**src/rtl/nibbler_pkg.sv**
```systemverilog
// nibbler_pkg -- shared definitions for the nibbler 4-bit accumulator core.
//   OPC_W    : width of the opcode field at the top of an instruction word
//   PORT_W   : width of the I/O port index taken from the low argument bits
//   opcode_e : the sixteen instruction opcodes
//   state_e  : control FSM states
package nibbler_pkg;

    localparam int OPC_W  = 4;
    localparam int PORT_W = 4;

    typedef enum logic [OPC_W-1:0] {
        OP_NOP   = 4'h0,
        OP_LIT   = 4'h1,
        OP_ADDI  = 4'h2,
        OP_NANDI = 4'h3,
        OP_CMPI  = 4'h4,
        OP_LD    = 4'h5,
        OP_ST    = 4'h6,
        OP_ADDM  = 4'h7,
        OP_IN    = 4'h8,
        OP_OUT   = 4'h9,
        OP_JMP   = 4'hA,
        OP_JC    = 4'hB,
        OP_JNZ   = 4'hC,
        OP_CALL  = 4'hD,
        OP_RET   = 4'hE,
        OP_HALT  = 4'hF
    } opcode_e;

    typedef enum logic [1:0] {
        ST_FETCH    = 2'd0,
        ST_EXEC     = 2'd1,
        ST_OUT_WAIT = 2'd2,
        ST_HALT     = 2'd3
    } state_e;

endpackage

```
**src/rtl/nibbler_stack.sv**
```systemverilog
// nibbler_stack -- LIFO return-address stack for CALL/RET.
//   clk, rst_n : clock, asynchronous active-low reset (clears the pointer)
//   push, pop  : one-cycle requests; ignored when full / empty respectively
//   push_data  : return address to store
//   top_data   : most recently pushed address (0 when empty)
//   full,empty : occupancy status derived from the registered pointer
module nibbler_stack
    import nibbler_pkg::*;
#(
    parameter int STACK_D = 4,
    parameter int W       = 12
) (
    input  logic         clk,
    input  logic         rst_n,
    input  logic         push,
    input  logic         pop,
    input  logic [W-1:0] push_data,
    output logic [W-1:0] top_data,
    output logic         full,
    output logic         empty
);

    localparam int SP_W = $clog2(STACK_D + 1);

    logic [SP_W-1:0] sp_r;
    logic [W-1:0]    mem_r [STACK_D];

    assign full  = (sp_r == SP_W'(STACK_D));
    assign empty = (sp_r == {SP_W{1'b0}});

    // Stack pointer: counts stored entries, guarded against over/underflow.
    always_ff @(posedge clk or negedge rst_n) begin
        if (!rst_n) begin
            sp_r <= {SP_W{1'b0}};
        end else if (push && !full) begin
            sp_r <= sp_r + SP_W'(1);
        end else if (pop && !empty) begin
            sp_r <= sp_r - SP_W'(1);
        end else begin
            sp_r <= sp_r;
        end
    end

    // Entry storage: the slot at the current pointer receives a push.
    always_ff @(posedge clk) begin
        for (int k = 0; k < STACK_D; k++) begin
            if (push && !full && (sp_r == SP_W'(k))) begin
                mem_r[k] <= push_data;
            end else begin
                mem_r[k] <= mem_r[k];
            end
        end
    end

    // Top-of-stack read: entry just below the pointer, compared per slot so
    // the index never needs to be narrowed.
    always_comb begin
        top_data = {W{1'b0}};
        for (int k = 0; k < STACK_D; k++) begin
            top_data = (sp_r == SP_W'(k + 1)) ? mem_r[k] : top_data;
        end
    end

endmodule

```
**src/rtl/nibbler_core.sv**
```systemverilog
// nibbler_core -- small accumulator CPU: FETCH/EXEC control, one accumulator
// with carry/zero flags, data memory port, NUM_IN input ports, NUM_OUT
// valid/ready output registers and a STACK_D-deep return stack.
//   clk, reset          : clock, asynchronous active-low reset
//   imem_addr/imem_data : program port (address = PC, combinational read)
//   dmem_*              : data port (address = IR arg, data = A, 1-cycle strobe)
//   in_data             : input ports, port k at [k*DATA_W +: DATA_W]
//   out_data/out_valid/out_ready : output registers with per-port handshake
//   acc, c_flag, z_flag : architectural state
//   halted, err         : core stopped / sticky stack fault
module nibbler_core
    import nibbler_pkg::*;
#(
    parameter int DATA_W  = 4,
    parameter int ADDR_W  = 12,
    parameter int NUM_IN  = 3,
    parameter int NUM_OUT = 3,
    parameter int STACK_D = 4
) (
    input  logic                      clk,
    input  logic                      reset,
    output logic [ADDR_W-1:0]         imem_addr,
    input  logic [OPC_W+ADDR_W-1:0]   imem_data,
    output logic [ADDR_W-1:0]         dmem_addr,
    output logic [DATA_W-1:0]         dmem_wdata,
    output logic                      dmem_we,
    input  logic [DATA_W-1:0]         dmem_rdata,
    input  logic [NUM_IN*DATA_W-1:0]  in_data,
    output logic [NUM_OUT*DATA_W-1:0] out_data,
    output logic [NUM_OUT-1:0]        out_valid,
    input  logic [NUM_OUT-1:0]        out_ready,
    output logic [DATA_W-1:0]         acc,
    output logic                      c_flag,
    output logic                      z_flag,
    output logic                      halted,
    output logic                      err
);

    state_e                    state_r, state_nxt_s;
    logic [ADDR_W-1:0]         pc_r, pc_nxt_s;
    logic [OPC_W+ADDR_W-1:0]   ir_r, ir_nxt_s;
    logic [DATA_W-1:0]         acc_r, acc_nxt_s;
    logic                      c_r, c_nxt_s;
    logic                      z_r, z_nxt_s;
    logic                      err_r, err_nxt_s;
    logic [NUM_OUT*DATA_W-1:0] out_data_r, out_data_nxt_s;
    logic [NUM_OUT-1:0]        out_valid_r, out_valid_nxt_s;

    opcode_e                   op_s;
    logic [ADDR_W-1:0]         arg_s;
    logic [DATA_W-1:0]         imm_s;
    logic [PORT_W-1:0]         port_s;
    logic [DATA_W-1:0]         add_opnd_s;
    logic [DATA_W:0]           sum_s;
    logic [DATA_W-1:0]         nand_s;
    logic [DATA_W-1:0]         in_sel_s;
    logic                      out_ok_s;
    logic                      ready_sel_s;

    logic                      push_s, pop_s;
    logic                      stk_full_s, stk_empty_s;
    logic [ADDR_W-1:0]         stk_top_s;

    // Instruction field decode from the latched IR.
    assign op_s       = opcode_e'(ir_r[ADDR_W +: OPC_W]);
    assign arg_s      = ir_r[ADDR_W-1:0];
    assign imm_s      = arg_s[DATA_W-1:0];
    assign port_s     = arg_s[PORT_W-1:0];

    // ADDI and ADDM share one adder; the extra top bit is the carry out.
    assign add_opnd_s = (op_s == OP_ADDM) ? dmem_rdata : imm_s;
    assign sum_s      = {1'b0, acc_r} + {1'b0, add_opnd_s};
    assign nand_s     = ~(acc_r & imm_s);

    // Port selection: out-of-range indices read 0 and are never "ok"/"ready".
    always_comb begin
        in_sel_s    = {DATA_W{1'b0}};
        out_ok_s    = 1'b0;
        ready_sel_s = 1'b0;
        for (int k = 0; k < NUM_IN; k++) begin
            in_sel_s = (port_s == PORT_W'(k)) ? in_data[k*DATA_W +: DATA_W] : in_sel_s;
        end
        for (int k = 0; k < NUM_OUT; k++) begin
            out_ok_s    = (port_s == PORT_W'(k)) ? 1'b1         : out_ok_s;
            ready_sel_s = (port_s == PORT_W'(k)) ? out_ready[k] : ready_sel_s;
        end
    end

    // Next-state and datapath update for every FSM state.
    always_comb begin
        state_nxt_s     = state_r;
        pc_nxt_s        = pc_r;
        ir_nxt_s        = ir_r;
        acc_nxt_s       = acc_r;
        c_nxt_s         = c_r;
        z_nxt_s         = z_r;
        err_nxt_s       = err_r;
        out_data_nxt_s  = out_data_r;
        out_valid_nxt_s = out_valid_r;
        push_s          = 1'b0;
        pop_s           = 1'b0;

        case (state_r)
            ST_FETCH: begin
                ir_nxt_s    = imem_data;
                pc_nxt_s    = pc_r + ADDR_W'(1);
                state_nxt_s = ST_EXEC;
            end

            ST_EXEC: begin
                state_nxt_s = ST_FETCH;
                case (op_s)
                    OP_NOP: begin
                    end
                    OP_LIT: begin
                        acc_nxt_s = imm_s;
                    end
                    OP_ADDI, OP_ADDM: begin
                        acc_nxt_s = sum_s[DATA_W-1:0];
                        c_nxt_s   = sum_s[DATA_W];
                        z_nxt_s   = (sum_s[DATA_W-1:0] == {DATA_W{1'b0}});
                    end
                    OP_NANDI: begin
                        acc_nxt_s = nand_s;
                        c_nxt_s   = 1'b0;
                        z_nxt_s   = (nand_s == {DATA_W{1'b0}});
                    end
                    OP_CMPI: begin
                        c_nxt_s = (acc_r >= imm_s);
                        z_nxt_s = (acc_r == imm_s);
                    end
                    OP_LD: begin
                        acc_nxt_s = dmem_rdata;
                    end
                    OP_ST: begin
                        // The write strobe is decoded directly from state/IR.
                    end
                    OP_IN: begin
                        acc_nxt_s = in_sel_s;
                    end
                    OP_OUT: begin
                        if (out_ok_s) begin
                            for (int k = 0; k < NUM_OUT; k++) begin
                                out_data_nxt_s[k*DATA_W +: DATA_W] = (port_s == PORT_W'(k)) ?
                                    acc_r : out_data_r[k*DATA_W +: DATA_W];
                                out_valid_nxt_s[k] = (port_s == PORT_W'(k));
                            end
                            state_nxt_s = ST_OUT_WAIT;
                        end else begin
                            state_nxt_s = ST_FETCH;
                        end
                    end
                    OP_JMP: begin
                        pc_nxt_s = arg_s;
                    end
                    OP_JC: begin
                        pc_nxt_s = c_r ? arg_s : pc_r;
                    end
                    OP_JNZ: begin
                        pc_nxt_s = (!z_r) ? arg_s : pc_r;
                    end
                    OP_CALL: begin
                        // pc_r was already advanced in FETCH: it is the return address.
                        if (stk_full_s) begin
                            err_nxt_s   = 1'b1;
                            state_nxt_s = ST_HALT;
                        end else begin
                            push_s   = 1'b1;
                            pc_nxt_s = arg_s;
                        end
                    end
                    OP_RET: begin
                        if (stk_empty_s) begin
                            err_nxt_s   = 1'b1;
                            state_nxt_s = ST_HALT;
                        end else begin
                            pop_s    = 1'b1;
                            pc_nxt_s = stk_top_s;
                        end
                    end
                    OP_HALT: begin
                        state_nxt_s = ST_HALT;
                    end
                    default: begin
                        state_nxt_s = ST_FETCH;
                    end
                endcase
            end

            ST_OUT_WAIT: begin
                // Only one port can be valid at a time, so clearing all is exact.
                if (ready_sel_s) begin
                    out_valid_nxt_s = {NUM_OUT{1'b0}};
                    state_nxt_s     = ST_FETCH;
                end else begin
                    state_nxt_s     = ST_OUT_WAIT;
                end
            end

            ST_HALT: begin
                state_nxt_s = ST_HALT;
            end

            default: begin
                state_nxt_s = ST_FETCH;
            end
        endcase
    end

    // FSM state register.
    always_ff @(posedge clk or negedge reset) begin
        if (!reset) begin
            state_r <= ST_FETCH;
        end else begin
            state_r <= state_nxt_s;
        end
    end

    // Architectural registers: PC, IR, accumulator, flags, outputs, error.
    always_ff @(posedge clk or negedge reset) begin
        if (!reset) begin
            pc_r        <= {ADDR_W{1'b0}};
            ir_r        <= {(OPC_W+ADDR_W){1'b0}};
            acc_r       <= {DATA_W{1'b0}};
            c_r         <= 1'b0;
            z_r         <= 1'b0;
            err_r       <= 1'b0;
            out_data_r  <= {(NUM_OUT*DATA_W){1'b0}};
            out_valid_r <= {NUM_OUT{1'b0}};
        end else begin
            pc_r        <= pc_nxt_s;
            ir_r        <= ir_nxt_s;
            acc_r       <= acc_nxt_s;
            c_r         <= c_nxt_s;
            z_r         <= z_nxt_s;
            err_r       <= err_nxt_s;
            out_data_r  <= out_data_nxt_s;
            out_valid_r <= out_valid_nxt_s;
        end
    end

    nibbler_stack #(
        .STACK_D (STACK_D),
        .W       (ADDR_W)
    ) u_stack (
        .clk       (clk),
        .rst_n     (reset),
        .push      (push_s),
        .pop       (pop_s),
        .push_data (pc_r),
        .top_data  (stk_top_s),
        .full      (stk_full_s),
        .empty     (stk_empty_s)
    );

    // The strobe is a pure decode of registered state, so an asynchronous
    // reset drops it at once and no write edge can follow.
    assign dmem_we    = (state_r == ST_EXEC) && (op_s == OP_ST);
    assign imem_addr  = pc_r;
    assign dmem_addr  = arg_s;
    assign dmem_wdata = acc_r;
    assign out_data   = out_data_r;
    assign out_valid  = out_valid_r;
    assign acc        = acc_r;
    assign c_flag     = c_r;
    assign z_flag     = z_r;
    assign err        = err_r;
    assign halted     = (state_r == ST_HALT);

endmodule

```
**config.mk**
```make
export PLATFORM = asap7
export DESIGN_NAME = nibbler_core
export DESIGN_NICKNAME = d
export VERILOG_FILES = /design/src/rtl/nibbler_pkg.sv /design/src/rtl/nibbler_stack.sv /design/src/rtl/nibbler_core.sv
export SDC_FILE = /design/constraint.sdc
export NUM_CORES = 1
export LEC_CHECK = 0
export BUFFER_PORTS_ARGS = -buffer_cell BUFx2_ASAP7_75t_R
export CAP_MARGIN = 20
export CORE_MARGIN = 1.2
export CORE_UTILIZATION = 40
export CORNER = TC
export DETAILED_ROUTE_END_ITERATION = 6
export GPL_TIMING_DRIVEN = 1
export PLACE_DENSITY = 0.61
export SETUP_SLACK_MARGIN = 30.0
export SLEW_MARGIN = 5
export SYNTH_ARGS = -nofsm -noshare
export SYNTH_HDL_FRONTEND = slang
export SYNTH_HIERARCHICAL = 1
export SYNTH_MINIMUM_KEEP_SIZE = 0
export SYNTH_SLANG_ARGS = --single-unit
```
**constraint.sdc**
```tcl
# times in ps, capacitances in fF
create_clock -name clk -period 1270 [get_ports clk]
set_input_delay 63.5 -clock clk [delete_from_list [all_inputs] [get_ports clk]]
set_output_delay 63.5 -clock clk [all_outputs]
set_load 2 [all_outputs]
```
==> flow_summary_export.csv, run 1 <==
group,metric,value,unit
worst_setup_path,timing.rr.start,"state_r[0]$_DFF_PN0_",
timing,fmax,1.94,GHz
timing,fin_crit_sh,0.406,
floorplanning,ios,89,
finish,seqCellArea,34.8,um^2
yosys,synth-xor-area-share,0.00720,
worst_setup_path,start_kind,"flop",
timing,layout_setup_ws,755,ps
finish,num-fill-cells,1164,
power,switching_share,0.434,
finish,diodes,0,
finish,drive_gt1_frac,0.279,
drt,wl_per_cell,2.21,um
power,clock_power_share,0.115,
timing,maxSlewViolCount,0,
clock_network,cts.repair.resized,0,
power,power_switching,0.000242,W
placed_design,dpl.hpwl,1460,um
drt,vias_per_cell,7.33,
yosys,yosysWarningCount,33,
timing,fin_setup_tns,0,ps
worst_setup_path,cp-end-kind,"flop",
worst_setup_path,path_max_fanout,24,
drt,wl_m3,980,um
timing,finalHoldViolations,0,
placed_design,pre_cts_ws,760,ps
hold_path,holdCritPathClass,"primary input to asynchronous set/reset pin",
power,p_per_area,5690,nW/um^2
yosys,syn_inst,701,
worst_setup_path,worstPathRequired,1325,ps
drt,ant_nets,0,
finish,multiInputGateArea,45.3,um^2
finish,finish.utilization,0.453,
power,peakVddDrop,0.00110,V
drt,m4_length,124,um
drt,top_layer,"M5",
worst_setup_path,path_class,"flop to flop",
yosys,ys.flop_type,"DFFASRHQNx1",
yosys,async_reset_ff_frac,0.534,
clock_network,cts_root_buf,"BUFx4",
timing,fin_worst_skew,6.14,ps
yosys,ys_types,45,
worst_setup_path,rrSetupSlack,755,ps
clock_network,cts_tree,"built",
yosys,synth_seq_cells,103,
floorplanning,start_util,0.412,
floorplanning,die_w,17.3,um
clock_network,cts_setup_buffers,0,
worst_setup_path,reg2reg_to,"u_stack/mem_r[1][20]$_DFFE_PP_",
clock_network,cts.path.max_buffers,2,
timing,hold_slack,15.4,ps
power,p_int,0.000315,W
clock_network,clkSinkCount,103,
grt,grt_max_degree,56,
yosys,synth_comb_area_leader,"compound AO/OA/AOI/OAI gates",
grt,grtUsageTotal,0.0799,
drt,drt_iter0_drc,157,
floorplanning,dieArea,300,um^2
run_status,outcome,"finished, final reports clean",
floorplanning,core-area,217,um^2
drt,drc,0,
timing,rsz0062_at_grt,"no",
worst_setup_path,reg2reg_depth,7,
finish,area_growth,9.99,%
placed_design,port_buffers,88,
grt,overflow,0,
finish,fin_nets,833,
drt,num_vias,6651,
power,pwr-share-comb,0.533,
yosys,synthAdderAreaFrac,0.00900,
yosys,synthesis.area,89.1,um^2
placed_design,place.gp.congestion,0.567,
timing,tightest_slew,225,ps
clock_network,postCtsHoldBufs,0,
timing,relSlewSlack,0.296,
clock_network,numCtsBuffers,9,
run,cap_violations,0,
drt,drt-m2-wl,830,um
yosys,ys_seq_area_frac,0.391,
yosys,syn_avg_cell_area,0.127,um^2
worst_setup_path,crit_arrival,571,ps
clock_network,htree_levels,3,
power,total_leakage_power,74.2,nW
clock_network,clk_latency,69,ps
yosys,synth_compound_area_frac,0.264,
yosys,synth-simple-area-share,0.228,
drt,dr.pass1.iters,4,
timing,finalCriticalPeriod,515,ps
timing,setup_viol,0,
drt,wl,2000,um
grt,grt_pass1_wl,3140,um
power,p_seq_frac,0.353,
floorplanning,die_h,17.3,um
clock_network,clk_pin_slew,33,ps
floorplanning,row_count,54,
grt,grt_pass1_vias,6216,
-- power groups by stage --
stage	combinational (W)	clock, W	sequential, W
floorplan	0.000279	0	0.000176
global placement	0.000294	0	0.000199
detailed placement	0.000297	0	0.000200
CTS	0.000297	0.0000649	0.000196
global route	0.000312	0.0000676	0.000200
finish	0.000297	0.0000641	0.000197
-- area by class of cell --
cell class              instances  area share
clock buffers                  12      0.0171
clock inverters                 4     0.00684
inverters                      77      0.0357
multi-input cells             459       0.462
flip-flops and latches        103       0.355
well taps                     108      0.0321
tie cells                      55      0.0245
repair buffers                 89      0.0663
-- metrics by stage --
stage / area [um^2] / std cells / total power [W]
2_1_floorplan: 91.4 / 754 / 0.000455
5_1_grt: 98.0 / 907 / 0.000579
3_3_place_gp: 95.7 / 891 / 0.000493
3_5_place_dp: 95.7 / 891 / 0.000496
4_1_cts: 98.0 / 907 / 0.000558
6_report: 98.0 / 907 / 0.000558
-- cell usage after synthesis, types with 2 or more instances --
cell type,n,share of area
AO32x1,12,0.016
AND3x2,2,0.0023
NOR2x1,55,0.054
FAx1,2,0.0046
AND3x1,39,0.038
OA211x2,14,0.018
NAND2x1,41,0.040
OR4x1,15,0.017
INVx2,6,0.0039
BUFx3,12,0.012
OR3x1,10,0.0098
OR2x2,8,0.0079
AOI211x1,3,0.0059
OA21x2,38,0.044
XNOR2x2,3,0.0054
NAND2x2,2,0.0033
AND4x1,10,0.011
DFFHQNx1,48,0.16
AO22x1,4,0.0059
OA22x2,2,0.0033
OAI21x1,8,0.010
AO221x1,4,0.0065
INVx1,70,0.034
DFFASRHQNx1,55,0.23
AO21x1,115,0.11
AOI22x1,5,0.0082
NOR2x2,2,0.0033
BUFx12f,2,0.0059
BUFx6f,6,0.0098
AND2x2,31,0.030
AOI21x1,19,0.025
MAJx2,3,0.0044
OR5x1,4,0.0052
TIEHIx1,2,0.00098
BUFx2,39,0.032
-- logic make-up (layout without fill, tap and decap cells) --
group	Yosys count	after routing
AO/OA/AOI/OAI	228	228
flip-flops	103	103
adder cells (fa/ha/maj)	5	5
other	2	55
buffers and inverters	137	182
AND/OR/NAND/NOR	222	222
XOR/XNOR	4	4
-- how the worst max path moves through the flow --
stage	start	endpoint	slack, ps	cells after the start
4_1_cts	state_r[0]$_DFF_PN0_	u_stack/mem_r[1][17]$_DFFE_PP_	757	7
5_1_grt	state_r[0]$_DFF_PN0_	u_stack/mem_r[1][19]$_DFFE_PP_	731	7
3_3_place_gp	state_r[0]$_DFF_PN0_	u_stack/mem_r[1][17]$_DFFE_PP_	767	7
2_1_floorplan	ir_r[14]$_DFFE_PN0P_	acc[3]$_DFFE_PN0P_	849	12
3_5_place_dp	state_r[0]$_DFF_PN0_	u_stack/mem_r[1][17]$_DFFE_PP_	760	7
6_report	state_r[0]$_DFF_PN0_	u_stack/mem_r[1][20]$_DFFE_PP_	755	7
-- worst max-delay path: stages, from the launching register on --
cell and delay, ps:
DFFASRHQNx1 130, INVx1 37, AND2x2 63, AND5x1 65
INVx1 21, OR4x1 110, NAND2x1 33, OA21x2 26
-- cells in the final DEF, fill, tap and decap left out, types with 9 or more instances in the layout --
cell type and n:
OA21x2 38, DFFASRHQNx1 55, INVx1 70, AO32x1 12, OA211x2 14, OR4x1 15
BUFx2 88, AND2x2 31, AO21x1 115, OR3x1 10, TIEHIx1 55, NOR2x1 55
BUFx4 9, DFFHQNx1 48, AND3x1 39, AOI21x1 19, AND4x1 10, NAND2x1 41
-- routing by layer --
metal,track usage,up-vias
M1,-,2512
M2,0.191,3698
M4,0.0155,77
M7,0,-
M3,0.160,364
M5,0.0226,0
M6,0,0
-- registers in the layout, indices dropped and copies added (netlist names) --
register       cells
out_data          12
u_stack/sp_r       3
imem_addr         12
acc                4
c_flag             1
out_valid          3
z_flag             1
u_stack/mem_r     48
state_r            2
ir_r              16
err                1
(Power assumes the default switching activity.)
==> run 2, diff against run 1 <==
--- a/config.mk
+++ b/config.mk
@@ -12,7 +12,7 @@
 export CORNER = TC
 export DETAILED_ROUTE_END_ITERATION = 6
 export GPL_TIMING_DRIVEN = 1
-export PLACE_DENSITY = 0.61
+export PLACE_DENSITY = 0.64
 export SETUP_SLACK_MARGIN = 30.0
 export SLEW_MARGIN = 5
 export SYNTH_ARGS = -nofsm -noshare
==> constraint.sdc (replaced) <==
# times in ps, capacitances in fF
create_clock -name clk -period 460 [get_ports clk]
set_input_delay 23 -clock clk [delete_from_list [all_inputs] [get_ports clk]]
set_output_delay 23 -clock clk [all_outputs]
set_load 2 [all_outputs]
==> flow_summary_export.csv, run 2 (synthesis gave the netlist of run 1 again) <==
group,metric,value,unit
worst_setup_path,cp-end-kind,"flop",
floorplanning,core-area,217,um^2
finish,regMostFlops,"u_stack/mem_r",
timing,setup_viol,0,
placed_design,placed_area,97.5,um^2
finish,fin_nets,888,
finish,layout_commonest_cell,"BUFx2",
timing,relSlewSlack,0.611,
finish,multiInputGateArea,45.3,um^2
power,peakVddDrop,0.00312,V
clock_network,clk_latency,69,ps
drt,dr.pass1.iters,4,
run_status,outcome,"finished, final reports clean",
worst_setup_path,path_cells,"INVx2 -> OR4x1 -> AOI21x1 -> OR2x2 -> MAJx2 -> MAJx2 -> FAx1 -> AO222x2 -> AOI21x1 -> AOI211x1 -> AO21x1",
placed_design,dpl.hpwl,1440,um
timing,finalCriticalPeriod,414,ps
grt,grt_pass1_vias,6061,
finish,drive_gt1_frac,0.326,
clock_network,cts_tree,"built",
placed_design,place.gp.congestion,0.557,
floorplanning,row_count,54,
power,p_per_area,15200,nW/um^2
drt,num_vias,6863,
worst_setup_path,path_max_fanout,7,
clock_network,clkSinkCount,103,
drt,vias_per_cell,7.13,
finish,instances_no_fill,962,
timing,fin_worst_skew,5.27,ps
run,cap_violations,0,
finish,area_growth,14.7,%
grt,grtUsageTotal,0.0806,
placed_design,dpl.cell_count,912,
hold_path,holdCritPathClass,"primary input to asynchronous set/reset pin",
worst_setup_path,path_class,"flop to flop",
finish,seqCellArea,34.8,um^2
finish,top_regs,"u_stack/mem_r (48), ir_r (16)",
floorplanning,dieArea,300,um^2
timing,fin_setup_tns,0,ps
clock_network,cts_root_buf,"BUFx4",
worst_setup_path,worstPathRequired,524,ps
clock_network,clk_pin_slew,32,ps
finish,num-fill-cells,1125,
drt,ant_nets,0,
floorplanning,ios,89,
clock_network,cts.path.max_buffers,2,
finish,final_area,102,um^2
power,total_leakage_power,79.1,nW
timing,maxSlewViolCount,0,
clock_network,htree_levels,3,
drt,wl_per_cell,2.09,um
worst_setup_path,crit_arrival,478,ps
drt,wl,2010,um
grt,overflow,0,
timing,fmax,2.41,GHz
worst_setup_path,cpPeakStageDelay,68,ps
floorplanning,start_util,0.412,
grt,grt_max_degree,33,
timing,fin_crit_sh,0.901,
timing,rsz0062_at_grt,"no",
worst_setup_path,crit_slowest_cell,"DFFASRHQNx1",
finish,diodes,0,
timing,finalHoldViolations,0,
grt,grt_pass1_wl,3160,um
worst_setup_path,start_kind,"flop",
worst_setup_path,reg2reg_depth,11,
finish,mostFrequentLayoutCells,"BUFx2, AO21x1, INVx1",
timing,tightest_slew,124,ps
placed_design,port_buffers,88,
drt,drc,0,
clock_network,cts_setup_buffers,0,
clock_network,numCtsBuffers,9,
finish,largest_reg_flops,48,
drt,drt_iter0_drc,201,
floorplanning,die_h,17.3,um
floorplanning,die_w,17.3,um
-- run 2: cell types whose count changed in the layout (fill, tap and decap cells not counted), sizes merged --
cell,previous run,this run
BUF,101,156
-- run 2: worst max-delay path, delay by kind of cell (launching register included) --
kind	cells	cell delay [ps]
adders and majority gates	3	103
AOI/OAI and AO/OA	5	133
and+or+nand+nor	2	85
buffers and inverters	1	19
DFF	1	68
-- run 2: area by class of cell --
type / instances / share of cell area
Multi-Input combinational cell: 459 / 0.443
Sequential cell: 103 / 0.341
Timing Repair Buffer: 144 / 0.106
Inverter: 77 / 0.0342
Tap cell: 108 / 0.0308
Tie cell: 55 / 0.0235
Clock buffer: 12 / 0.0151
Clock inverter: 4 / 0.00628
-- run 2: through the flow --
| step | total power, W | setup WS [ps] | hold WS, ps | util |
|---|---|---|---|---|
| after floorplan | 0.00126 | 38.8 | 1.84 | - |
| after global placement | 0.00139 | 58.3 | 42.6 | 0.450 |
| after detailed placement | 0.00139 | 53.8 | 42.5 | 0.450 |
| after CTS | 0.00156 | 48.5 | 3.55 | 0.472 |
| after global routing | 0.00161 | 31.5 | 3.82 | 0.472 |
| final | 0.00155 | 45.6 | 3.72 | 0.472 |
-- run 2: per-layer routing --
layer	wire length, um	GRT usage
M7	0	0
M2	833	0.201
M3	954	0.154
M5	58	0.0214
M4	167	0.0181
M6	0	0
-- run 2: power by group --
part | internal, W | switching [W]
clock network | 0.0000691 | 0.0000975
logic | 0.000409 | 0.000493
registers | 0.000406 | 0.0000783
-- run 2: final timing paths --
path	start	end	slack (ps)
hold reg to reg	u_stack/mem_r[1][13]$_DFFE_PP_	u_stack/mem_r[1][13]$_DFFE_PP_	64
setup reg to reg	ir_r[15]$_DFFE_PN0P_	acc[3]$_DFFE_PN0P_	46
max in group asynchronous	reset	out_valid[0]$_DFFE_PN0P_	423
setup / recovery	ir_r[15]$_DFFE_PN0P_	acc[3]$_DFFE_PN0P_	46
min in group clk	out_ready[1]	state_r[1]$_DFF_PN0_	9
hold / removal	reset	ir_r[5]$_DFFE_PN0P_	4
-- run 2: repair_timing --
action | 4_1_cts | 5_1_grt
gates resized for setup | 0 | 0
hold endpoints to repair | 39 | 0
hold buffers | 34 | 0
==> run 3, diff against run 2 <==
--- a/config.mk
+++ b/config.mk
@@ -7,7 +7,6 @@
 export LEC_CHECK = 0
 export BUFFER_PORTS_ARGS = -buffer_cell BUFx2_ASAP7_75t_R
 export CAP_MARGIN = 20
-export CORE_MARGIN = 1.2
 export CORE_UTILIZATION = 40
 export CORNER = TC
 export DETAILED_ROUTE_END_ITERATION = 6
==> flow_summary_export.csv, run 3 (synthesis gave the netlist of run 1 again) <==
group,metric,value,unit
placed_design,dpl.hpwl,1420,um
floorplanning,core-area,217,um^2
grt,use_m2,0.210,
floorplanning,ios,89,
worst_setup_path,timing.rr.start,"ir_r[15]$_DFFE_PN0P_",
finish,top_regs,"u_stack/mem_r (48), ir_r (16)",
timing,relSlewSlack,0.574,
clock_network,cts_root_buf,"BUFx4",
clock_network,cts_setup_buffers,0,
worst_setup_path,reg2reg_depth,11,
finish,diodes,0,
finish,mostFrequentLayoutCells,"BUFx2, AO21x1, INVx1",
timing,fin_crit_sh,0.896,
drt,drt_iter0_drc,221,
worst_setup_path,path_class,"flop to flop",
power,p_per_area,15200,nW/um^2
drt,wl_per_cell,2.08,um
finish,largest_reg_flops,48,
clock_network,numCtsBuffers,9,
clock_network,clk_pin_slew,31,ps
floorplanning,dieArea,287,um^2
worst_setup_path,reg2reg_to,"acc[3]$_DFFE_PN0P_",
clock_network,cts.path.max_buffers,2,
power,clock_power_share,0.108,
clock_network,clk_latency,69,ps
finish,regMostFlops,"u_stack/mem_r",
timing,rsz0062_at_grt,"no",
drt,vias_per_cell,7.17,
worst_setup_path,path_max_fanout,7,
drt,ant_nets,0,
drt,num_vias,6894,
floorplanning,die_w,16.9,um
clock_network,cts_tree,"built",
worst_setup_path,crit_arrival,477,ps
timing,fmax,2.43,GHz
timing,hold_slack,7.69,ps
timing,tightest_slew,136,ps
timing,finalCriticalPeriod,412,ps
power,pwr-share-comb,0.578,
floorplanning,row_count,54,
hold_path,whs_path_depth,4,
hold_path,min_from,"out_ready[1]",
timing,setup_viol,0,
timing,maxSlewViolCount,0,
grt,grtUsageTotal,0.0856,
grt,grt_max_degree,31,
power,p_int,0.000882,W
power,total_leakage_power,79.3,nW
floorplanning,start_util,0.412,
floorplanning,die_h,16.9,um
worst_setup_path,start_kind,"flop",
grt,grt.busiest_layer,"M2",
worst_setup_path,cp-end-kind,"flop",
drt,dr.pass1.iters,4,
timing,fin_setup_tns,0,ps
worst_setup_path,worstPathRequired,525,ps
grt,grt_pass1_wl,3150,um
power,peakVddDrop,0.00325,V
placed_design,place.gp.congestion,0.556,
hold_path,hold-path-endpoint,"state_r[1]$_DFF_PN0_",
finish,fin_nets,888,
power,p_seq_frac,0.314,
timing,fin_worst_skew,5.74,ps
grt,overflow,0,
clock_network,cts.repair.resized,0,
run,cap_violations,0,
power,switching_share,0.430,
grt,grt_util_m3,0.165,
grt,grt_pass1_vias,6225,
finish,layout_commonest_cell,"BUFx2",
drt,drc,0,
finish,area_growth,14.7,%
drt,wl,2000,um
finish,num-fill-cells,1173,
placed_design,port_buffers,88,
hold_path,holdCritPathClass,"primary input to flop",
run_status,outcome,"finished, final reports clean",
timing,finalHoldViolations,0,
grt,use_m4,0.0194,
worst_setup_path,rrSetupSlack,48,ps
clock_network,htree_levels,3,
finish,drive_gt1_frac,0.326,
clock_network,clkSinkCount,103,
power,power_switching,0.000667,W
-- run 3: cell types whose count changed in the layout (fill, tap and decap cells not counted) --
cell	change
BUFx2	+1
BUFx3	-2
BUFx6f	+1
-- run 3: critical path, cell delays in order (launching register included) --
cell and delay (ps):
DFFASRHQNx1 67, INVx2 20, OR4x1 57, AOI21x1 24, OR2x2 28, MAJx2 27, MAJx2 25, FAx1 50
AO222x2 51, AOI21x1 14, AOI211x1 18, AO21x1 25
-- run 3: metal layers --
| layer | part of all wire | routed length (um) |
|---|---|---|
| M2 | 0.41 | 823 |
| M3 | 0.47 | 943 |
| M4 | 0.084 | 167 |
| M5 | 0.033 | 65 |
| M6 | 0 | 0 |
| M7 | 0 | 0 |
-- run 3: how the worst max path moves through the flow --
stage          cells past startpoint  slack, ps                  to                 start
3_5_place_dp                      11         53  acc[3]$_DFFE_PN0P_  ir_r[15]$_DFFE_PN0P_
5_1_grt                           11         34  acc[3]$_DFFE_PN0P_  ir_r[15]$_DFFE_PN0P_
2_1_floorplan                     12         39  acc[3]$_DFFE_PN0P_  ir_r[14]$_DFFE_PN0P_
6_report                          11         48  acc[3]$_DFFE_PN0P_  ir_r[15]$_DFFE_PN0P_
3_3_place_gp                      11         58  acc[3]$_DFFE_PN0P_  ir_r[15]$_DFFE_PN0P_
4_1_cts                           11         50  acc[3]$_DFFE_PN0P_  ir_r[15]$_DFFE_PN0P_
-- run 3: cell type report --
class,instances,area (um^2),share of cell area
clock inverters,4,0.642,0.00627
multi-input cells,459,45.3,0.443
inverters,77,3.50,0.0342
tie cells,55,2.41,0.0235
clock buffers,12,1.55,0.0151
well taps,108,3.15,0.0308
flip-flops and latches,103,34.8,0.341
repair buffers,144,10.9,0.106
-- run 3: power by group through the flow --
stage	clock network [W]	registers, W	logic [W]
after floorplan	0	0.000485	0.000771
after global placement	0	0.000496	0.000888
after detailed placement	0	0.000497	0.000889
after CTS	0.000168	0.000487	0.000897
after global routing	0.000177	0.000493	0.000941
final	0.000167	0.000487	0.000896
-- run 3: stage by stage --
stage	setup WS (ps)	utilization	cells	power (W)	area, um^2
after detailed placement	52.8	0.450	911	0.00139	97.5
after global routing	34.2	0.472	962	0.00161	102
after floorplan	38.8	-	754	0.00126	91.4
after CTS	49.5	0.472	962	0.00155	102
after global placement	57.8	0.450	911	0.00138	97.5
final	47.8	0.472	962	0.00155	102
-- run 3: repair_timing --
item,4_1_cts,5_1_grt
hold buffers,35,0
hold endpoints to repair,46,0
endpoints found under the setup margin,0,0
